`src/rtl/bsg_clk_gen_pearl_pkg.sv`:
```
// Shared types and constants for the clock-generator pearl helper blocks.
package bsg_clk_gen_pearl_pkg;

    typedef enum logic [1:0] {
        StIdle,
        StArm,
        StCount,
        StDone
    } bsg_clk_gen_pearl_freq_meter_state_e;

    localparam int unsigned bsg_clk_gen_pearl_freq_meter_arm_cycles_gp = 3;

    // Arm counter width; must hold arm_cycles_gp-1.
    localparam int unsigned bsg_clk_gen_pearl_freq_meter_arm_cnt_width_gp = 2;

endpackage

```
`src/rtl/bsg_clk_gen_pearl_edge_detect.sv`:
```
// Two-flop synchronizer plus history flop; rise_o pulses for one clk_i cycle per
// synchronized rising edge of clk_monitor_i.
module bsg_clk_gen_pearl_edge_detect (
    input  logic clk_i,
    input  logic reset_n_i,
    input  logic clk_monitor_i,
    output logic rise_o
);

    logic [1:0] sync_q;
    logic       hist_q;

    // sync_q[0] is the metastability-catching flop; only sync_q[1] is used downstream.
    always_ff @(posedge clk_i or negedge reset_n_i) begin
        if (!reset_n_i) begin
            sync_q <= 2'b00;
            hist_q <= 1'b0;
        end else begin
            sync_q <= {sync_q[0], clk_monitor_i};
            hist_q <= sync_q[1];
        end
    end

    assign rise_o = sync_q[1] & ~hist_q;

endmodule

```
`src/rtl/bsg_clk_gen_pearl_freq_meter.sv`:
```
// Counts rising edges of the pearl monitor clock over an N-cycle reference window.
// Define BSG_CLK_GEN_PEARL_FREQ_METER_CONTINUOUS_EN to re-arm automatically on yumi_i.
module bsg_clk_gen_pearl_freq_meter
    import bsg_clk_gen_pearl_pkg::*;
#(
    parameter int unsigned window_width_p = 16,
    parameter int unsigned count_width_p  = 24
) (
    input  logic                      clk_i,
    input  logic                      reset_n_i,
    input  logic                      clk_monitor_i,
    input  logic                      start_i,
    input  logic [window_width_p-1:0] window_cycles_i,
    output logic                      busy_o,
    output logic                      v_o,
    output logic [count_width_p-1:0]  count_o,
    output logic                      overflow_o,
    input  logic                      yumi_i
);

    localparam int unsigned ArmW = bsg_clk_gen_pearl_freq_meter_arm_cnt_width_gp;
    localparam logic [ArmW-1:0] ArmLast =
        ArmW'(bsg_clk_gen_pearl_freq_meter_arm_cycles_gp - 1);
    localparam logic [window_width_p-1:0] WindowOne = window_width_p'(1);

    bsg_clk_gen_pearl_freq_meter_state_e state_q, state_d;
    logic [ArmW-1:0]           arm_cnt_q, arm_cnt_d;
    logic [window_width_p-1:0] window_q, window_d;
    logic [count_width_p-1:0]  count_q, count_d;
    logic                      overflow_q, overflow_d;
    logic                      rise;

`ifdef BSG_CLK_GEN_PEARL_FREQ_METER_CONTINUOUS_EN
    // Window length kept for automatic re-arm, since window_q is consumed by counting.
    logic [window_width_p-1:0] n_q, n_d;
`endif

    bsg_clk_gen_pearl_edge_detect u_edge_detect (
        .clk_i         (clk_i),
        .reset_n_i     (reset_n_i),
        .clk_monitor_i (clk_monitor_i),
        .rise_o        (rise)
    );

    always_comb begin
        state_d    = state_q;
        arm_cnt_d  = arm_cnt_q;
        window_d   = window_q;
        count_d    = count_q;
        overflow_d = overflow_q;
`ifdef BSG_CLK_GEN_PEARL_FREQ_METER_CONTINUOUS_EN
        n_d        = n_q;
`endif

        unique case (state_q)
            StIdle: begin
                if (start_i) begin
                    window_d   = window_cycles_i;
                    count_d    = '0;
                    overflow_d = 1'b0;
                    arm_cnt_d  = '0;
                    state_d    = StArm;
`ifdef BSG_CLK_GEN_PEARL_FREQ_METER_CONTINUOUS_EN
                    n_d        = window_cycles_i;
`endif
                end
            end

            // Synchronizer runs continuously; ARM only waits for stale levels to drain.
            StArm: begin
                if (arm_cnt_q == ArmLast) begin
                    state_d = (window_q == '0) ? StDone : StCount;
                end else begin
                    arm_cnt_d = arm_cnt_q + 1'b1;
                end
            end

            StCount: begin
                window_d = window_q - 1'b1;
                if (rise) begin
                    if (&count_q) begin
                        overflow_d = 1'b1;
                    end else begin
                        count_d = count_q + 1'b1;
                    end
                end
                if (window_q == WindowOne) begin
                    state_d = StDone;
                end
            end

            StDone: begin
                if (yumi_i) begin
`ifdef BSG_CLK_GEN_PEARL_FREQ_METER_CONTINUOUS_EN
                    window_d   = n_q;
                    count_d    = '0;
                    overflow_d = 1'b0;
                    arm_cnt_d  = '0;
                    state_d    = StArm;
`else
                    state_d    = StIdle;
`endif
                end
            end

            default: state_d = StIdle;
        endcase
    end

    always_ff @(posedge clk_i or negedge reset_n_i) begin
        if (!reset_n_i) begin
            state_q    <= StIdle;
            arm_cnt_q  <= '0;
            window_q   <= '0;
            count_q    <= '0;
            overflow_q <= 1'b0;
        end else begin
            state_q    <= state_d;
            arm_cnt_q  <= arm_cnt_d;
            window_q   <= window_d;
            count_q    <= count_d;
            overflow_q <= overflow_d;
        end
    end

`ifdef BSG_CLK_GEN_PEARL_FREQ_METER_CONTINUOUS_EN
    always_ff @(posedge clk_i or negedge reset_n_i) begin
        if (!reset_n_i) begin
            n_q <= '0;
        end else begin
            n_q <= n_d;
        end
    end
`endif

    assign busy_o     = (state_q == StArm) || (state_q == StCount);
    assign v_o        = (state_q == StDone);
    assign count_o    = count_q;
    assign overflow_o = overflow_q;

endmodule
```
`config.mk`:
```
export PLATFORM = asap7
export DESIGN_NAME = bsg_clk_gen_pearl_freq_meter
export DESIGN_NICKNAME = d
export VERILOG_FILES = /design/src/rtl/bsg_clk_gen_pearl_pkg.sv /design/src/rtl/bsg_clk_gen_pearl_edge_detect.sv /design/src/rtl/bsg_clk_gen_pearl_freq_meter.sv
export SDC_FILE = /design/constraint.sdc
export NUM_CORES = 1
export LEC_CHECK = 0
export ABC_AREA = 1
export ABC_CLOCK_PERIOD_IN_PS = 450
export BUFFER_PORTS_ARGS = -buffer_cell BUFx2_ASAP7_75t_R
export CORE_MARGIN = 1
export CORE_UTILIZATION = 24
export CORNER = WC
export DETAILED_ROUTE_END_ITERATION = 8
export PLACE_DENSITY = 0.44
export REMOVE_ABC_BUFFERS = 1
export SLEW_MARGIN = 5
export SYNTH_ARGS = -nofsm -noshare
export SYNTH_HDL_FRONTEND = slang
export SYNTH_SLANG_ARGS = --single-unit
```
`constraint.sdc`:
```
# times in ps, capacitances in fF
create_clock -name clk_i -period 450 [get_ports clk_i]
set_clock_uncertainty 10 [all_clocks]
set_input_delay 67.5 -clock clk_i [delete_from_list [all_inputs] [get_ports clk_i]]
set_output_delay 67.5 -clock clk_i [all_outputs]
set_load 3 [all_outputs]
```
`asap7_excerpts/config.mk`:
```
# Excerpt of asap7/config.mk
# A value set with ?= is a default, which the design's own settings replace.
export DONT_USE_CELLS          = *x1p*_ASAP7* *xp*_ASAP7*
export DONT_USE_CELLS          += SDF* ICG*
export IO_PLACER_H             ?= M4
export IO_PLACER_V             ?= M5
export PLACE_DENSITY ?= 0.60
export MIN_ROUTING_LAYER       ?= M2
export MIN_CLK_ROUTING_LAYER   ?= M4
export MAX_ROUTING_LAYER       ?= M7
```
`asap7_excerpts/tech.lef`:
```
# Excerpt of asap7/lef/asap7_tech_1x_201209.lef
LAYER M1
  TYPE ROUTING ;
  DIRECTION VERTICAL ;
  PITCH 0.036 ;
  WIDTH 0.018 ;
END M1
LAYER M2
  TYPE ROUTING ;
  DIRECTION HORIZONTAL ;
  WIDTH 0.018 ;
  PITCH 0.045 0.036 ;
END M2
LAYER M3
  TYPE ROUTING ;
  DIRECTION VERTICAL ;
  PITCH 0.036 ;
  WIDTH 0.018 ;
END M3
LAYER M4
  TYPE ROUTING ;
  DIRECTION HORIZONTAL ;
  PITCH 0.048 ;
  WIDTH 0.024 ;
END M4
LAYER M5
  TYPE ROUTING ;
  DIRECTION VERTICAL ;
  PITCH 0.048 ;
  WIDTH 0.024 ;
END M5
LAYER M6
  TYPE ROUTING ;
  DIRECTION HORIZONTAL ;
  PITCH 0.064 ;
  WIDTH 0.032 ;
END M6
LAYER M7
  TYPE ROUTING ;
  DIRECTION VERTICAL ;
  PITCH 0.064 ;
  WIDTH 0.032 ;
  TYPE ROUTING ;
  DIRECTION VERTICAL ;
END M7
# Excerpt of asap7/lef/asap7sc7p5t_28_R_1x_220121a.lef
SITE asap7sc7p5t
  CLASS CORE ;
  SIZE 0.054 BY 0.270 ;
END asap7sc7p5t
```
`asap7_excerpts/setRC.tcl`:
```
# Excerpt of asap7/setRC.tcl
# kohm/um and fF/um, for estimates until the routed wires are extracted.
set_layer_rc -layer M2 -resistance 4.62311E-02 -capacitance 1.84542E-01
set_layer_rc -layer M3 -resistance 3.63251E-02 -capacitance 1.53955E-01
set_layer_rc -layer M4 -resistance 2.03083E-02 -capacitance 1.89434E-01
set_layer_rc -layer M5 -resistance 1.93005E-02 -capacitance 1.71593E-01
set_layer_rc -layer M6 -resistance 1.18619E-02 -capacitance 1.76146E-01
set_layer_rc -layer M7 -resistance 1.25311E-02 -capacitance 1.47030E-01
set_wire_rc -signal -resistance 3.23151E-02 -capacitance 1.73323E-01
set_wire_rc -clock -resistance 5.13971E-02 -capacitance 1.44549E-01
```
`asap7_excerpts/cells.lib`:
```
/* An excerpt, not the whole library; the values are those that the flow read. Cells: for some kinds
   of gate, the type with the most total area after synthesis of run 1. It also covers part of the
   worst setup path after layout of run 1. Delay tables are given for some arcs of that path. Of an
   arc's conditions, only those that set its delay on the path are kept. Units and nominal
   conditions, the same in each file, are given once. Other cells, attributes and tables are
   omitted. */
/* asap7/lib/NLDM/asap7sc7p5t_AO_RVT_SS_nldm_211120.lib.gz */
library (asap7sc7p5t_AO_RVT_SS_nldm_211120) {
  delay_model : table_lookup;
  capacitive_load_unit (1,ff);
  leakage_power_unit : "1pW";
  time_unit : "1ps";
  voltage_unit : "1V";
  input_threshold_pct_fall : 50;
  input_threshold_pct_rise : 50;
  nom_temperature : 100;
  nom_voltage : 0.63;
  output_threshold_pct_fall : 50;
  output_threshold_pct_rise : 50;
  slew_lower_threshold_pct_fall : 10;
  slew_lower_threshold_pct_rise : 10;
  slew_upper_threshold_pct_fall : 90;
  slew_upper_threshold_pct_rise : 90;
  operating_conditions (PVT_0P63V_100C) {
    process : 1;
    temperature : 100;
    voltage : 0.63;
  }
  lu_table_template (delay_template_7x7_x1) {
    variable_1 : input_net_transition;
    variable_2 : total_output_net_capacitance;
  }
  cell (AOI21x1_ASAP7_75t_R) {
    area : 0.11664;
    pin (Y) {
      direction : output;
      function : "(!A1 * !B) + (!A2 * !B)";
      max_capacitance : 23.04;
      timing () {
        related_pin : "B";
        timing_sense : negative_unate;
        timing_type : combinational;
        when : "(A1 * !A2)";
        cell_rise (delay_template_7x7_x1) {
          index_1 ("5, 10, 20, 40, 80, 160, 320");
          index_2 ("0.36, 0.72, 1.44, 2.88, 5.76, 11.52, 23.04");
          values ( \
            "12.7283, 15.146, 19.8562, 29.1023, 47.4111, 83.8864, 156.739", \
            "14.0341, 16.4854, 21.2389, 30.6509, 48.9096, 85.3163, 158.189", \
            "17.0664, 19.4792, 24.1901, 33.5064, 51.896, 88.2735, 161.183", \
            "21.4104, 24.5949, 30.3571, 39.7861, 58.305, 94.8436, 167.674", \
            "26.7855, 31.1011, 38.696, 51.1951, 71.2068, 107.711, 180.429", \
            "33.5176, 39.1619, 48.9716, 65.8487, 92.5095, 132.828, 206.324", \
            "41.4762, 48.7961, 61.6573, 83.9761, 119.51, 174.22, 258.916" \
          );
        }
      }
    }
    pin (A1) {
      direction : input;
      capacitance : 1.02945;
    }
    pin (A2) {
      direction : input;
      capacitance : 0.885352;
    }
    pin (B) {
      direction : input;
      capacitance : 1.06635;
    }
  }
}
/* asap7/lib/NLDM/asap7sc7p5t_INVBUF_RVT_SS_nldm_220122.lib.gz */
library (asap7sc7p5t_INVBUF_RVT_SS_nldm_211120) {
  lu_table_template (delay_template_7x7_x1) {
    variable_1 : input_net_transition;
    variable_2 : total_output_net_capacitance;
  }
  cell (BUFx2_ASAP7_75t_R) {
    area : 0.0729;
    pin (Y) {
      direction : output;
      function : "A";
      max_capacitance : 92.16;
      timing () {
        related_pin : "A";
        timing_sense : positive_unate;
        timing_type : combinational;
        cell_rise (delay_template_7x7_x1) {
          index_1 ("5, 10, 20, 40, 80, 160, 320");
          index_2 ("1.44, 2.88, 5.76, 11.52, 23.04, 46.08, 92.16");
          values ( \
            "24.4071, 29.7048, 39.3654, 58.0474, 95.0163, 168.819, 316.285", \
            "26.3042, 31.6256, 41.1868, 59.9505, 96.839, 170.67, 318.201", \
            "29.897, 35.1704, 44.8399, 63.53, 100.531, 174.337, 321.807", \
            "36.702, 41.9959, 51.6744, 70.2806, 107.291, 181.112, 328.579", \
            "46.8935, 52.3365, 62.1418, 80.8792, 117.768, 191.583, 339.081", \
            "60.9308, 66.7068, 76.5867, 95.437, 132.318, 205.994, 353.48", \
            "79.8397, 86.3696, 96.8407, 115.442, 152.355, 226.391, 373.977" \
          );
        }
      }
    }
    pin (A) {
      direction : input;
      capacitance : 0.5065;
    }
  }
}
/* asap7/lib/NLDM/asap7sc7p5t_OA_RVT_SS_nldm_211120.lib.gz */
library (asap7sc7p5t_OA_RVT_SS_nldm_211120) {
  cell (OAI21x1_ASAP7_75t_R) {
    area : 0.11664;
    leakage_power () {
      value : 1909.21;
    }
    pin (Y) {
      direction : output;
      function : "(!A1 * !A2) + (!B)";
      max_capacitance : 46.08;
    }
    pin (A1) {
      direction : input;
      capacitance : 1.02824;
    }
    pin (A2) {
      direction : input;
      capacitance : 0.874367;
    }
    pin (B) {
      direction : input;
      capacitance : 1.16756;
    }
  }
}
/* asap7/lib/NLDM/asap7sc7p5t_SEQ_RVT_SS_nldm_220123.lib */
library (asap7sc7p5t_SEQ_RVT_SS_nldm_220123) {
  cell (DFFASRHQNx1_ASAP7_75t_R) {
    area : 0.37908;
    leakage_power () {
      value : 4004.39;
    }
    pin (QN) {
      direction : output;
      function : "IQN";
      max_capacitance : 46.08;
    }
    pin (CLK) {
      direction : input;
      capacitance : 0.433982;
    }
    pin (D) {
      direction : input;
      capacitance : 0.527811;
    }
    pin (RESETN) {
      direction : input;
      capacitance : 0.704025;
    }
    pin (SETN) {
      direction : input;
      capacitance : 1.02641;
    }
    ff (IQN,IQNN) {
      clear : "!SETN";
      clocked_on : "CLK";
      next_state : "!D";
      preset : "!RESETN";
    }
  }
}
/* asap7/lib/NLDM/asap7sc7p5t_SIMPLE_RVT_SS_nldm_211120.lib.gz */
library (asap7sc7p5t_SIMPLE_RVT_SS_nldm_211120) {
  lu_table_template (delay_template_7x7_x1) {
    variable_1 : input_net_transition;
    variable_2 : total_output_net_capacitance;
  }
  cell (NAND2x1_ASAP7_75t_R) {
    area : 0.08748;
    leakage_power () {
      value : 1019.9;
    }
    pin (Y) {
      direction : output;
      function : "(!A) + (!B)";
      max_capacitance : 46.08;
      timing () {
        related_pin : "B";
        timing_sense : negative_unate;
        timing_type : combinational;
        cell_fall (delay_template_7x7_x1) {
          index_1 ("5, 10, 20, 40, 80, 160, 320");
          index_2 ("0.72, 1.44, 2.88, 5.76, 11.52, 23.04, 46.08");
          values ( \
            "9.04854, 12.295, 18.7377, 31.3295, 56.5121, 106.926, 207.685", \
            "10.6959, 13.9157, 20.2713, 32.9274, 58.1465, 108.504, 209.284", \
            "13.6523, 17.3212, 23.6727, 36.3268, 61.5266, 111.892, 212.49", \
            "17.6222, 22.6604, 30.5918, 43.5317, 68.4885, 118.522, 219.377", \
            "22.5577, 29.4689, 40.4363, 56.6554, 82.4762, 132.469, 232.882", \
            "28.3729, 38.0318, 53.0942, 75.6394, 108.877, 159.779, 261.03", \
            "34.65, 47.8183, 68.7592, 99.8869, 144.873, 213.552, 318.866" \
          );
        }
      }
    }
    pin (A) {
      direction : input;
      capacitance : 0.924899;
    }
    pin (B) {
      direction : input;
      capacitance : 0.924444;
    }
  }
  cell (NOR2x1_ASAP7_75t_R) {
    area : 0.08748;
    leakage_power () {
      value : 1352.53;
    }
    pin (Y) {
      direction : output;
      function : "(!A * !B)";
      max_capacitance : 46.08;
    }
    pin (A) {
      direction : input;
      capacitance : 0.940205;
    }
    pin (B) {
      direction : input;
      capacitance : 0.955654;
    }
  }
}
```
== Cells and area after synthesis of run 1, for the excerpt's cell types ==
{| class="wikitable"
|+ Cells by type
! cell !! count !! total area (µm²)
|-
| DFFASRHQNx1 || 48 || 18.196
|-
| OAI21x1 || 44 || 5.132
|-
| NAND2x1 || 52 || 4.549
|-
| NOR2x1 || 43 || 3.762
|-
| AOI21x1 || 11 || 1.283
|-
| BUFx2 || 7 || 0.510
|-
| other types (25) || 172 || 15.426
|-
| total || 377 || 48.858
|}

== Worst setup path after layout of run 1, arc by arc ==
Extracted parasitics: loads include the wires, and delays are computed at the effective capacitance, not at the whole load.

* Kind: reg2reg
* Launch clock arrival: 87.5 ps

{| class="wikitable"
|+ Arcs
! cell !! arc !! transitions !! input wire delay (ps) !! input slew (ps) !! fanout !! output load (fF) !! arc delay (ps) !! arrival at the output (ps)
|-
| DFFASRHQNx1 || CLK to QN || rise to rise || 0.0 || 45.8 || 3 || 3.70 || 117.2 || 204.7
|-
| BUFx2 || A to Y || rise to rise || 0.3 || 74.9 || 4 || 2.65 || 50.1 || 255.1
|-
| AND3x1 || A to Y || rise to rise || 0.2 || 27.1 || 4 || 4.76 || 66.5 || 321.7
|-
| NOR2x2 || A to Y || rise to fall || 1.0 || 78.4 || 2 || 1.96 || 34.2 || 357.0
|-
| AOI21x1 || B to Y || fall to rise || 0.1 || 32.4 || 2 || 1.96 || 31.3 || 388.4
|-
| BUFx6f || A to Y || rise to rise || 0.1 || 43.5 || 18 || 18.39 || 49.2 || 437.8
|-
| NAND2x1 || B to Y || rise to fall || 5.7 || 56.3 || 1 || 1.28 || 24.1 || 467.5
|-
| OAI21x1 || B to Y || fall to rise || 0.1 || 26.9 || 1 || 0.60 || 14.0 || 481.6
|}

* Arrival time: 481.7 ps
* Data required time: 500.3 ps
* Path slack: 18.6 ps

==> reports/qor.yml, run 1 <==
die_w_um: 16.3
die_area_sq_um: 265
hold_viol: 0
synthTopCellsByArea: "DFFASRHQNx1, OAI21x1, NAND2x1"
async_flop_share_pct: 100
gr-usage-all-layers_pct: 5.18
cp_max_fo: 18
min_period_over_period_pct: 95.9
rows: 52
clkTransAtPathRegs_ps: 46
yosysMostFrequentCell: "INVx1"
crit_type: "reg -> reg"
grt_pass1_vias: 3566
vias: 3625
ir_worst_vdd_uv: 1460
p_per_area_mw_per_mm2: 4100
initial_core_util_pct: 24.5
synth_area_per_cell_sq_um: 0.130
gp_congestion: 0.534
cts_tree: "done"
cap_violations: 0
area_growth_pct: 26.5
m3_usage_pct: 10.4
layout_min_cycle_time_ps: 431
synth_warnings: 1
drive_gt1_share_pct: 31.8
cp_data_required_time_ps: 500
yosysUniqueCellTypes: 31
firstDrtPassIters: 3
grt_max_degree: 27
rrSetupSlack_ps: 19
ys.flop_type: "DFFASRHQNx1"
netlist_instances: 377
seq_area_frac_synth_pct: 37.2
fill_cells: 1024
fp.dieH_um: 16.3
wl_mm: 1.09
wl_m4_um: 42
final_nets: 545
fp.coreArea_sq_um: 199
start_kind: "register"
overflow: 0
m4_usage_pct: 1.22
hold_path_class: "in -> async"
cts_root_buf: "BUFx4"
busiest_layer: "M2"
leakage_nw: 705
max_slew_margin_pct: 45.9
clk_path_buf_depth: 2
slew_viol_final: 0
hpwl_um: 847
diodes: 0
cts_inserted_buffers: 5
drc_errors: 0
whs_ps: 11.2
status: "completed"
clock.fmax_mhz: 2320
worst_pin_slew_ps: 173
rsz0062_at_grt: "no"
synth_area_sq_um: 48.9
initialDrtViolationCount: 51
htree_levels: 2
synth.top_cell.area_share_pct: 37.2
wl_per_cell_um: 1.73
cp_data_arrival_time_ps: 482
synth_largest_area_cell: "DFFASRHQNx1"
ios: 48
synth_seq_cells: 48
grt_pass1_wl_mm: 1.74
portBuffers: 47
p_total_mw: 0.253
wl_m3_um: 523
gr-usage-m2_pct: 11.9
setup_viol: 0
end_kind: "register"
cts.sinks: 48
ant_nets: 0
clk_latency_ps: 88
via_per_inst: 5.76
wl_m2_um: 485
yosys-top-cells-count: "INVx1, NAND2x1, DFFASRHQNx1"
[critical path: stages, from the launching register on]
cell and delay [ps]:
DFFASRHQNx1 117, BUFx2 50, AND3x1 66, NOR2x2 34
AOI21x1 31, BUFx6f 49, NAND2x1 24, OAI21x1 14
[layout by cell type, fill, tap and decap left out]
cell type	synthesis	routed
INVx6	0	1
INVx1	53	53
OAI21x1	44	44
BUFx4	0	5
OR2x2	2	2
NOR3x1	4	4
BUFx6f	1	4
OAI22x1	10	10
DFFASRHQNx1	48	48
BUFx2	7	97
OA211x2	2	2
NOR2x2	4	4
XOR2x2	9	9
NAND2x2	3	3
AND3x1	10	10
AOI21x1	11	11
TIEHIx1	1	48
INVx2	2	2
AND3x2	1	1
INVx5	0	1
AOI211x1	1	1
AND4x1	5	5
OR4x1	1	1
BUFx10	0	1
NAND2x1	52	52
BUFx3	2	4
OA21x2	10	10
NOR2x1	43	43
AO221x1	1	1
AND2x2	21	21
OR3x1	2	2
AO22x1	5	5
NAND3x1	1	1
AO21x1	19	19
[report_power, final]
group	leakage (nW)	internal, mW	switching (mW)
sequential	109	0.0866	0.00794
combinational	580	0.0409	0.0541
clock	16.4	0.0257	0.0372
total	705	0.153	0.0992
[worst paths after layout]
check / start / to / cells past startpoint
worst max-delay path: state_q[1] / count_o[10] / 7
worst min-delay path: reset_n_i / count_o[20] / 2
worst max register to register: state_q[1] / count_o[10] / 7
worst min register to register: u_edge_detect.sync_q[0] / u_edge_detect.sync_q[1] / 1
max in group asynchronous: reset_n_i / window_q[12] / 3
min in group clk_i: clk_monitor_i / u_edge_detect.sync_q[0] / 3
[kinds of logic (layout without fill, tap and decap cells)]
kind of cell	count (synthesis)	count (layout)	share of synthesized area, %
compound gates	103	103	24.1
xor+xnor	9	9	2.95
buf+inv	67	168	7.16
flops	48	48	37.2
other cells	1	48	0.0895
simple gates	149	149	28.5
[stage by stage]
| stage | utilization (%) | worst slack (ps) | std cells | area (sq um) | setup TNS, ps |
|---|---|---|---|---|---|
| 6_report | 31.0 | 18.6 | 629 | 61.8 | 0 |
| 5_1_grt | 31.0 | 0.294 | 629 | 61.8 | 0 |
| 4_1_cts | 30.9 | 7.54 | 627 | 61.6 | 0 |
| 3_5_place_dp | 29.9 | 14.5 | 605 | 59.6 | 0 |
| 3_3_place_gp | 29.9 | 19.1 | 605 | 59.6 | 0 |
| 2_1_floorplan | - | -218 | 412 | 49.8 | -4641 |
[sequential cells by signal, summed over array words and instances (netlist names)]
register              count
u_edge_detect.hist_q      1
overflow_o                1
window_q                 16
state_q                   2
u_edge_detect.sync_q      2
count_o                  24
arm_cnt_q                 2
[final cells by class]
| class | count | area [sq um] | area share, % |
|---|---|---|---|
| clock buffer | 6 | 0.714 | 1.16 |
| clock inverter | 2 | 0.219 | 0.354 |
| inverter | 55 | 2.43 | 3.94 |
| multi-input combinational | 261 | 27.1 | 43.9 |
| sequential | 48 | 18.2 | 29.4 |
| tap | 104 | 3.03 | 4.91 |
| tie | 48 | 2.10 | 3.40 |
| timing repair buffer | 105 | 8.00 | 12.9 |
[metal layers]
metal,up-vias,part of all wire (%)
M2,2020,44
M7,-,0
M6,0,0
M5,0,3.6
M3,102,48
M1,1461,-
M4,42,3.9
[repair_timing]
item	4_1_cts	5_1_grt
gates cloned	0	0
resized for setup	2	3
hold endpoints to repair	30	0
setup buffers	4	2
pin swaps	0	4
endpoints found under the setup margin	1	8
hold buffers	10	0
Power figures use the tool's default switching activity.
==> inputs of run 2 (changes only) <==
--- a/config.mk
+++ b/config.mk
@@ -13,6 +13,7 @@
 export CORNER = WC
 export DETAILED_ROUTE_END_ITERATION = 8
 export PLACE_DENSITY = 0.44
+export RECOVER_POWER = 100
 export REMOVE_ABC_BUFFERS = 1
 export SLEW_MARGIN = 5
 export SYNTH_ARGS = -nofsm -noshare
==> run 2 against run 1 <==
Net effect: combinational power about the same; cell area down 0.24%; non-clock buffer count unchanged; die area unchanged; wire length unchanged; register-to-register slack about the same; hold slack worse by 1.2 ps; first-iteration DRC count unchanged; largest power group unchanged.
==> reports/qor.yml, run 2 (same netlist as run 1, synthesis figures left out) <==
hpwl_um: 847  # unchanged
clock.fmax_mhz: 2320  # about the same
rsz0062_at_grt: "no"
ir_worst_vdd_uv: 1460  # about the same
drc_errors: 0  # unchanged
whs_ps: 9.99  # -1.21 ps
grt_pass1_wl_mm: 1.74  # unchanged
wl_per_cell_um: 1.73  # unchanged
multi_input_area_sq_um: 27.1  # unchanged
pwr-share-comb_pct: 37.7  # about the same
cp_max_fo: 18  # unchanged
diodes: 0  # unchanged
layoutNonFillerInstCount: 629  # unchanged
gr-usage-all-layers_pct: 5.18  # unchanged
r2r_start: "state_q[1]"
vias: 3620  # -0.14%
ios: 48  # unchanged
cts_tree: "done"
ff2ff_path_depth: 7  # unchanged
cts.sinks: 48  # unchanged
start_kind: "register"
hold_viol: 0  # unchanged
wl_mm: 1.09  # unchanged
leakage_nw: 700  # -0.71%
largest_reg_flops: 24  # unchanged
die_w_um: 16.3  # unchanged
initial_core_util_pct: 24.5  # unchanged
rrSetupSlack_ps: 19  # about the same
regArea_sq_um: 18.2  # unchanged
max_slew_margin_pct: 41.7  # -4.1 points
min_period_over_period_pct: 95.9  # about the same
clk_path_buf_depth: 2  # unchanged
rows: 52  # unchanged
overflow: 0  # unchanged
initialDrtViolationCount: 51  # unchanged
layout_min_cycle_time_ps: 431  # +0.00850 ps
crit_path_end: "count_o[10]"
cts_inserted_buffers: 5  # unchanged
crit_cells: 7  # unchanged
cts_root_buf: "BUFx4"
p_switching_mw: 0.0992  # about the same
startpoint: "state_q[1]"
grt_max_degree: 27  # unchanged
fp.dieH_um: 16.3  # unchanged
grt_pass1_vias: 3566  # unchanged
final_nets: 545  # unchanged
p_int_mw: 0.153  # about the same
crit_family: "simple AND/OR/NAND/NOR gates"
cap_violations: 0  # unchanged
layout_commonest_cell: "BUFx2"
portBuffers: 47  # unchanged
cp_data_arrival_time_ps: 482  # about the same
slowest_delay_ps: 117  # about the same
timing.rr.end: "count_o[10]"
slowest_stage: "DFFASRHQNx1"
hold_path_class: "in -> async"
gp_congestion: 0.534  # unchanged
die_area_sq_um: 265  # unchanged
cp_cell_sequence: "BUFx2 -> AND3x1 -> NOR2x2 -> AOI21x1 -> BUFx6f -> NAND2x1 -> OAI21x1"
clkPwrFrac_pct: 24.9  # about the same
ant_nets: 0  # unchanged
slew_viol_final: 0  # unchanged
place_inst: 605  # unchanged
setup_viol: 0  # unchanged
crit_type: "reg -> reg"
critPathBufInv: 2  # unchanged
end_kind: "register"
switching_share_pct: 39.2  # about the same
clk_latency_ps: 88  # about the same
p_total_mw: 0.253  # about the same
worst_pin_slew_ps: 186  # +13.2 ps
final_cell_mix: "BUFx2, INVx1, NAND2x1"
cp_data_required_time_ps: 500  # about the same
clkTransAtPathRegs_ps: 46  # about the same
area_growth_pct: 26.2
power.share.sequential_pct: 37.4  # about the same
htree_levels: 2  # unchanged
via_per_inst: 5.76  # -0.14%
drive_gt1_share_pct: 31.8  # unchanged
p_per_area_mw_per_mm2: 4100  # +0.17%
fp.coreArea_sq_um: 199  # unchanged
fill_cells: 1027  # +0.29%
status: "completed"
firstDrtPassIters: 3  # unchanged
[run 2: changes by cell type in the layout (fill, tap and decap cells not counted)]
cell,before,now
BUFx6f,4,2
BUFx2,97,99
[run 2: worst min-delay path by stage]
stage	start	endpoint	slack, ps	cells after the start
after floorplan	reset_n_i	arm_cnt_q[0]	29	0
after global routing	clk_monitor_i	u_edge_detect.sync_q[0]	9	3
after global placement	u_edge_detect.sync_q[0]	u_edge_detect.sync_q[1]	57	1
final	reset_n_i	count_o[20]	10	2
after CTS	reset_n_i	count_o[22]	11	2
after detailed placement	u_edge_detect.sync_q[0]	u_edge_detect.sync_q[1]	58	1
[run 2: per-stage QoR]
step	setup TNS, ps	setup WS [ps]	area [sq um]	utilization, %
6_report	0	18.6	61.7	30.9
2_1_floorplan	-4641	-218	49.8	-
4_1_cts	0	7.54	61.6	30.9
3_3_place_gp	0	19.1	59.6	29.9
5_1_grt	0	0.294	61.7	30.9
3_5_place_dp	0	14.5	59.6	29.9
[run 2: power by group through the flow]
stage / Clock [mW] / Combinational, mW / Sequential, mW
finish: 0.0629 / 0.0954 / 0.0946
global route: 0.0683 / 0.102 / 0.0956
CTS: 0.0658 / 0.0970 / 0.0948
detailed placement: 0 / 0.0955 / 0.0971
global placement: 0 / 0.0953 / 0.0971
floorplan: 0 / 0.0580 / 0.103
[run 2: layout make-up]
cell class / instances / share of cell area, %
clock buffers: 6 / 1.16
clock inverters: 2 / 0.355
inverters: 55 / 3.95
multi-input cells: 261 / 44.0
flip-flops and latches: 48 / 29.5
well taps: 104 / 4.92
tie cells: 48 / 3.40
repair buffers: 105 / 12.7
[run 2: timing repair]
item / CTS / global route
endpoints found under the setup margin: 1 / 8
hold buffers: 10 / 0
setup buffers: 4 / 2
resized for setup: 2 / 3
pin swaps: 0 / 4
endpoints found under the hold margin: 30 / 0
[run 2: worst reg2reg max path: cells and delay by family, from the launching register on]
family | cells | stage delay [ps]
simple gates | 3 | 132
buf+inv | 2 | 100
compound gates | 2 | 46
flops | 1 | 117
[run 2: routing by layer]
metal | wire length, um | GRT usage, %
M4 | 42 | 1.22
M5 | 39 | 1.56
M7 | 0 | 0
M2 | 485 | 11.9
M3 | 523 | 10.4
M6 | 0 | 0
==> inputs of run 3 (changes only) <==
--- a/config.mk
+++ b/config.mk
@@ -11,7 +11,9 @@
 export CORE_MARGIN = 1
 export CORE_UTILIZATION = 24
 export CORNER = WC
+export CTS_CLUSTER_DIAMETER = 15
 export DETAILED_ROUTE_END_ITERATION = 8
+export MAX_ROUTING_LAYER = M5
 export PLACE_DENSITY = 0.44
 export RECOVER_POWER = 100
 export REMOVE_ABC_BUFFERS = 1
==> run 3 against run 2 <==
Net effect: sequential share of layout area down 0.090 points; wire length is 0.55% higher; global-route usage grew 1.6 points; via count rose by 2.6%; core utilization is 0.095 points higher; clock-buffer cell count is the same; die area is the same; register-to-register slack lost 2 ps; critical path depth up 1; final cell count is 0.48% higher; non-clock buffer count increased by 3; worst setup slack worse by 2.5 ps; critical path type unchanged; highest routed layer unchanged.
==> reports/qor.yml, run 3 (same netlist as run 1, synthesis figures left out) <==
drive_gt1_share_pct: 32.4  # +0.58 points
crit_family: "buffers and inverters"
start_kind: "register"
wl_per_cell_um: 1.73  # about the same
min_period_over_period_pct: 96.4  # +0.55 points
gr-usage-all-layers_pct: 6.78  # +1.6 points
fin_tns_setup_ps: 0  # unchanged
die_w_um: 16.3  # unchanged
portBuffers: 47  # unchanged
fill_cells: 1016  # -1.1%
final_nets: 548  # +0.55%
via_per_inst: 5.88  # +2.1%
cts_root_buf: "BUFx4"
leakage_nw: 701  # about the same
setup_viol: 0  # unchanged
postLayoutCellArea_sq_um: 61.9  # +0.31%
ant_nets: 0  # unchanged
power.share.sequential_pct: 37.9  # +0.5 points
ios: 48  # unchanged
cp_data_arrival_time_ps: 484  # +3 ps
area_growth_pct: 26.6
layout_min_cycle_time_ps: 434  # +2.49 ps
cp_data_required_time_ps: 501  # about the same
die_area_sq_um: 265  # unchanged
htree_levels: 2  # unchanged
gp_congestion: 0.588  # +10%
cp_cell_sequence: "INVx1 -> AND3x1 -> NAND2x1 -> NOR2x1 -> AOI21x1 -> BUFx6f -> BUFx2 -> OAI21x1"
crit_type: "reg -> reg"
final_util_pct: 31.0  # +0.095 points
clk_path_buf_depth: 2  # unchanged
hold_viol: 0  # unchanged
cts_inserted_buffers: 5  # unchanged
clock.fmax_mhz: 2300  # -0.57%
hold_path_class: "in -> async"
p_per_area_mw_per_mm2: 4040  # -1.6%
fp.dieH_um: 16.3  # unchanged
cp_max_fo: 18  # unchanged
p_int_mw: 0.151  # -1.1%
clk_latency_ps: 88  # about the same
pwr-share-comb_pct: 38.5  # +0.8 points
ff2ff_path_depth: 8  # +1
p_switching_mw: 0.0977  # -1.5%
max_slew_margin_pct: 42.3  # +0.53 points
slowest_delay_ps: 113  # -5 ps
worst_pin_slew_ps: 185  # -1.70 ps
r2r_start: "count_o[22]"
pre_cts_slack_ps: 14.2  # -0.360 ps
hpwl_um: 847  # about the same
grt_pass1_vias: 3530  # -1.0%
rrSetupSlack_ps: 16  # -2 ps
vias: 3714  # +2.6%
ir_worst_vdd_uv: 1390  # -5.0%
cts.sinks: 48  # unchanged
timing.rr.end: "count_o[1]"
largest_reg_flops: 24  # unchanged
placed_area_sq_um: 59.6  # unchanged
critPathBufInv: 3  # +1
status: "completed"
cts_tree: "done"
initial_core_util_pct: 24.5  # unchanged
slowest_stage: "DFFASRHQNx1"
rows: 52  # unchanged
grt_max_degree: 27  # unchanged
end_kind: "register"
clkTransAtPathRegs_ps: 46  # about the same
overflow: 0  # unchanged
final_cell_mix: "BUFx2, INVx1, NAND2x1"
grt_pass1_wl_mm: 1.76  # +1.2%
layout_commonest_cell: "BUFx2"
wl_mm: 1.10  # +0.55%
slew_viol_final: 0  # unchanged
drc_errors: 0  # unchanged
initialDrtViolationCount: 56  # +9.8%
clkPwrFrac_pct: 23.6  # -1.3 points
switching_share_pct: 39.1  # -0.093 points
fp.coreArea_sq_um: 199  # unchanged
firstDrtPassIters: 2  # -1
diodes: 0  # unchanged
worst_slack_ps: 16.1  # -2.49 ps
cap_violations: 0  # unchanged
[run 3: through the flow]
| stage | hold WS [ps] | instances | total power [mW] |
|---|---|---|---|
| after floorplan | 29.3 | 412 | 0.161 |
| after global placement | 57.3 | 605 | 0.192 |
| after detailed placement | 58.0 | 605 | 0.193 |
| after CTS | 11.2 | 626 | 0.253 |
| after global routing | 10.0 | 632 | 0.262 |
| final | 9.59 | 632 | 0.250 |
[run 3: metal layers]
| metal | routed length, um | vias to the layer above | GRT usage [%] |
|---|---|---|---|
| M3 | 527 | 111 | 10.4 |
| M6 | 0 | 0 | - |
| M2 | 491 | 2095 | 12.3 |
| M1 | - | 1467 | - |
| M4 | 39 | 41 | 1.10 |
| M5 | 38 | 0 | 1.51 |
| M7 | 0 | - | - |
[run 3: worst max path at each step]
stage                startpoint  cells after the start  slack (ps)           to
global route        count_o[22]                      8        -0.5   count_o[6]
CTS                  state_q[0]                      6           3       busy_o
detailed placement   count_o[8]                      9          14   count_o[1]
floorplan            state_q[0]                      7        -218  count_o[11]
global placement     count_o[8]                      9          19   count_o[2]
finish              count_o[22]                      8          16   count_o[1]
[run 3: timing repair]
item | CTS | global route
pin swaps | 0 | 3
setup buffers | 3 | 6
endpoints found under the hold margin | 30 | 0
hold buffers | 10 | 0
endpoints found under the setup margin | 1 | 9
gates resized for setup | 5 | 1
[run 3: layout make-up]
cell class / instances / area (sq um) / area share (%)
multi-input cells: 261 / 27.2 / 43.9
flip-flops and latches: 48 / 18.2 / 29.4
repair buffers: 108 / 8.06 / 13.0
well taps: 104 / 3.03 / 4.90
inverters: 55 / 2.43 / 3.94
tie cells: 48 / 2.10 / 3.39
clock buffers: 6 / 0.685 / 1.11
clock inverters: 2 / 0.175 / 0.283
[run 3: power by group through the flow]
stage	clock, mW	sequential [mW]	combinational, mW
after floorplan	0	0.103	0.0580
after global placement	0	0.0971	0.0953
after detailed placement	0	0.0970	0.0956
after CTS	0.0613	0.0947	0.0971
after global routing	0.0641	0.0954	0.102
final	0.0590	0.0946	0.0961
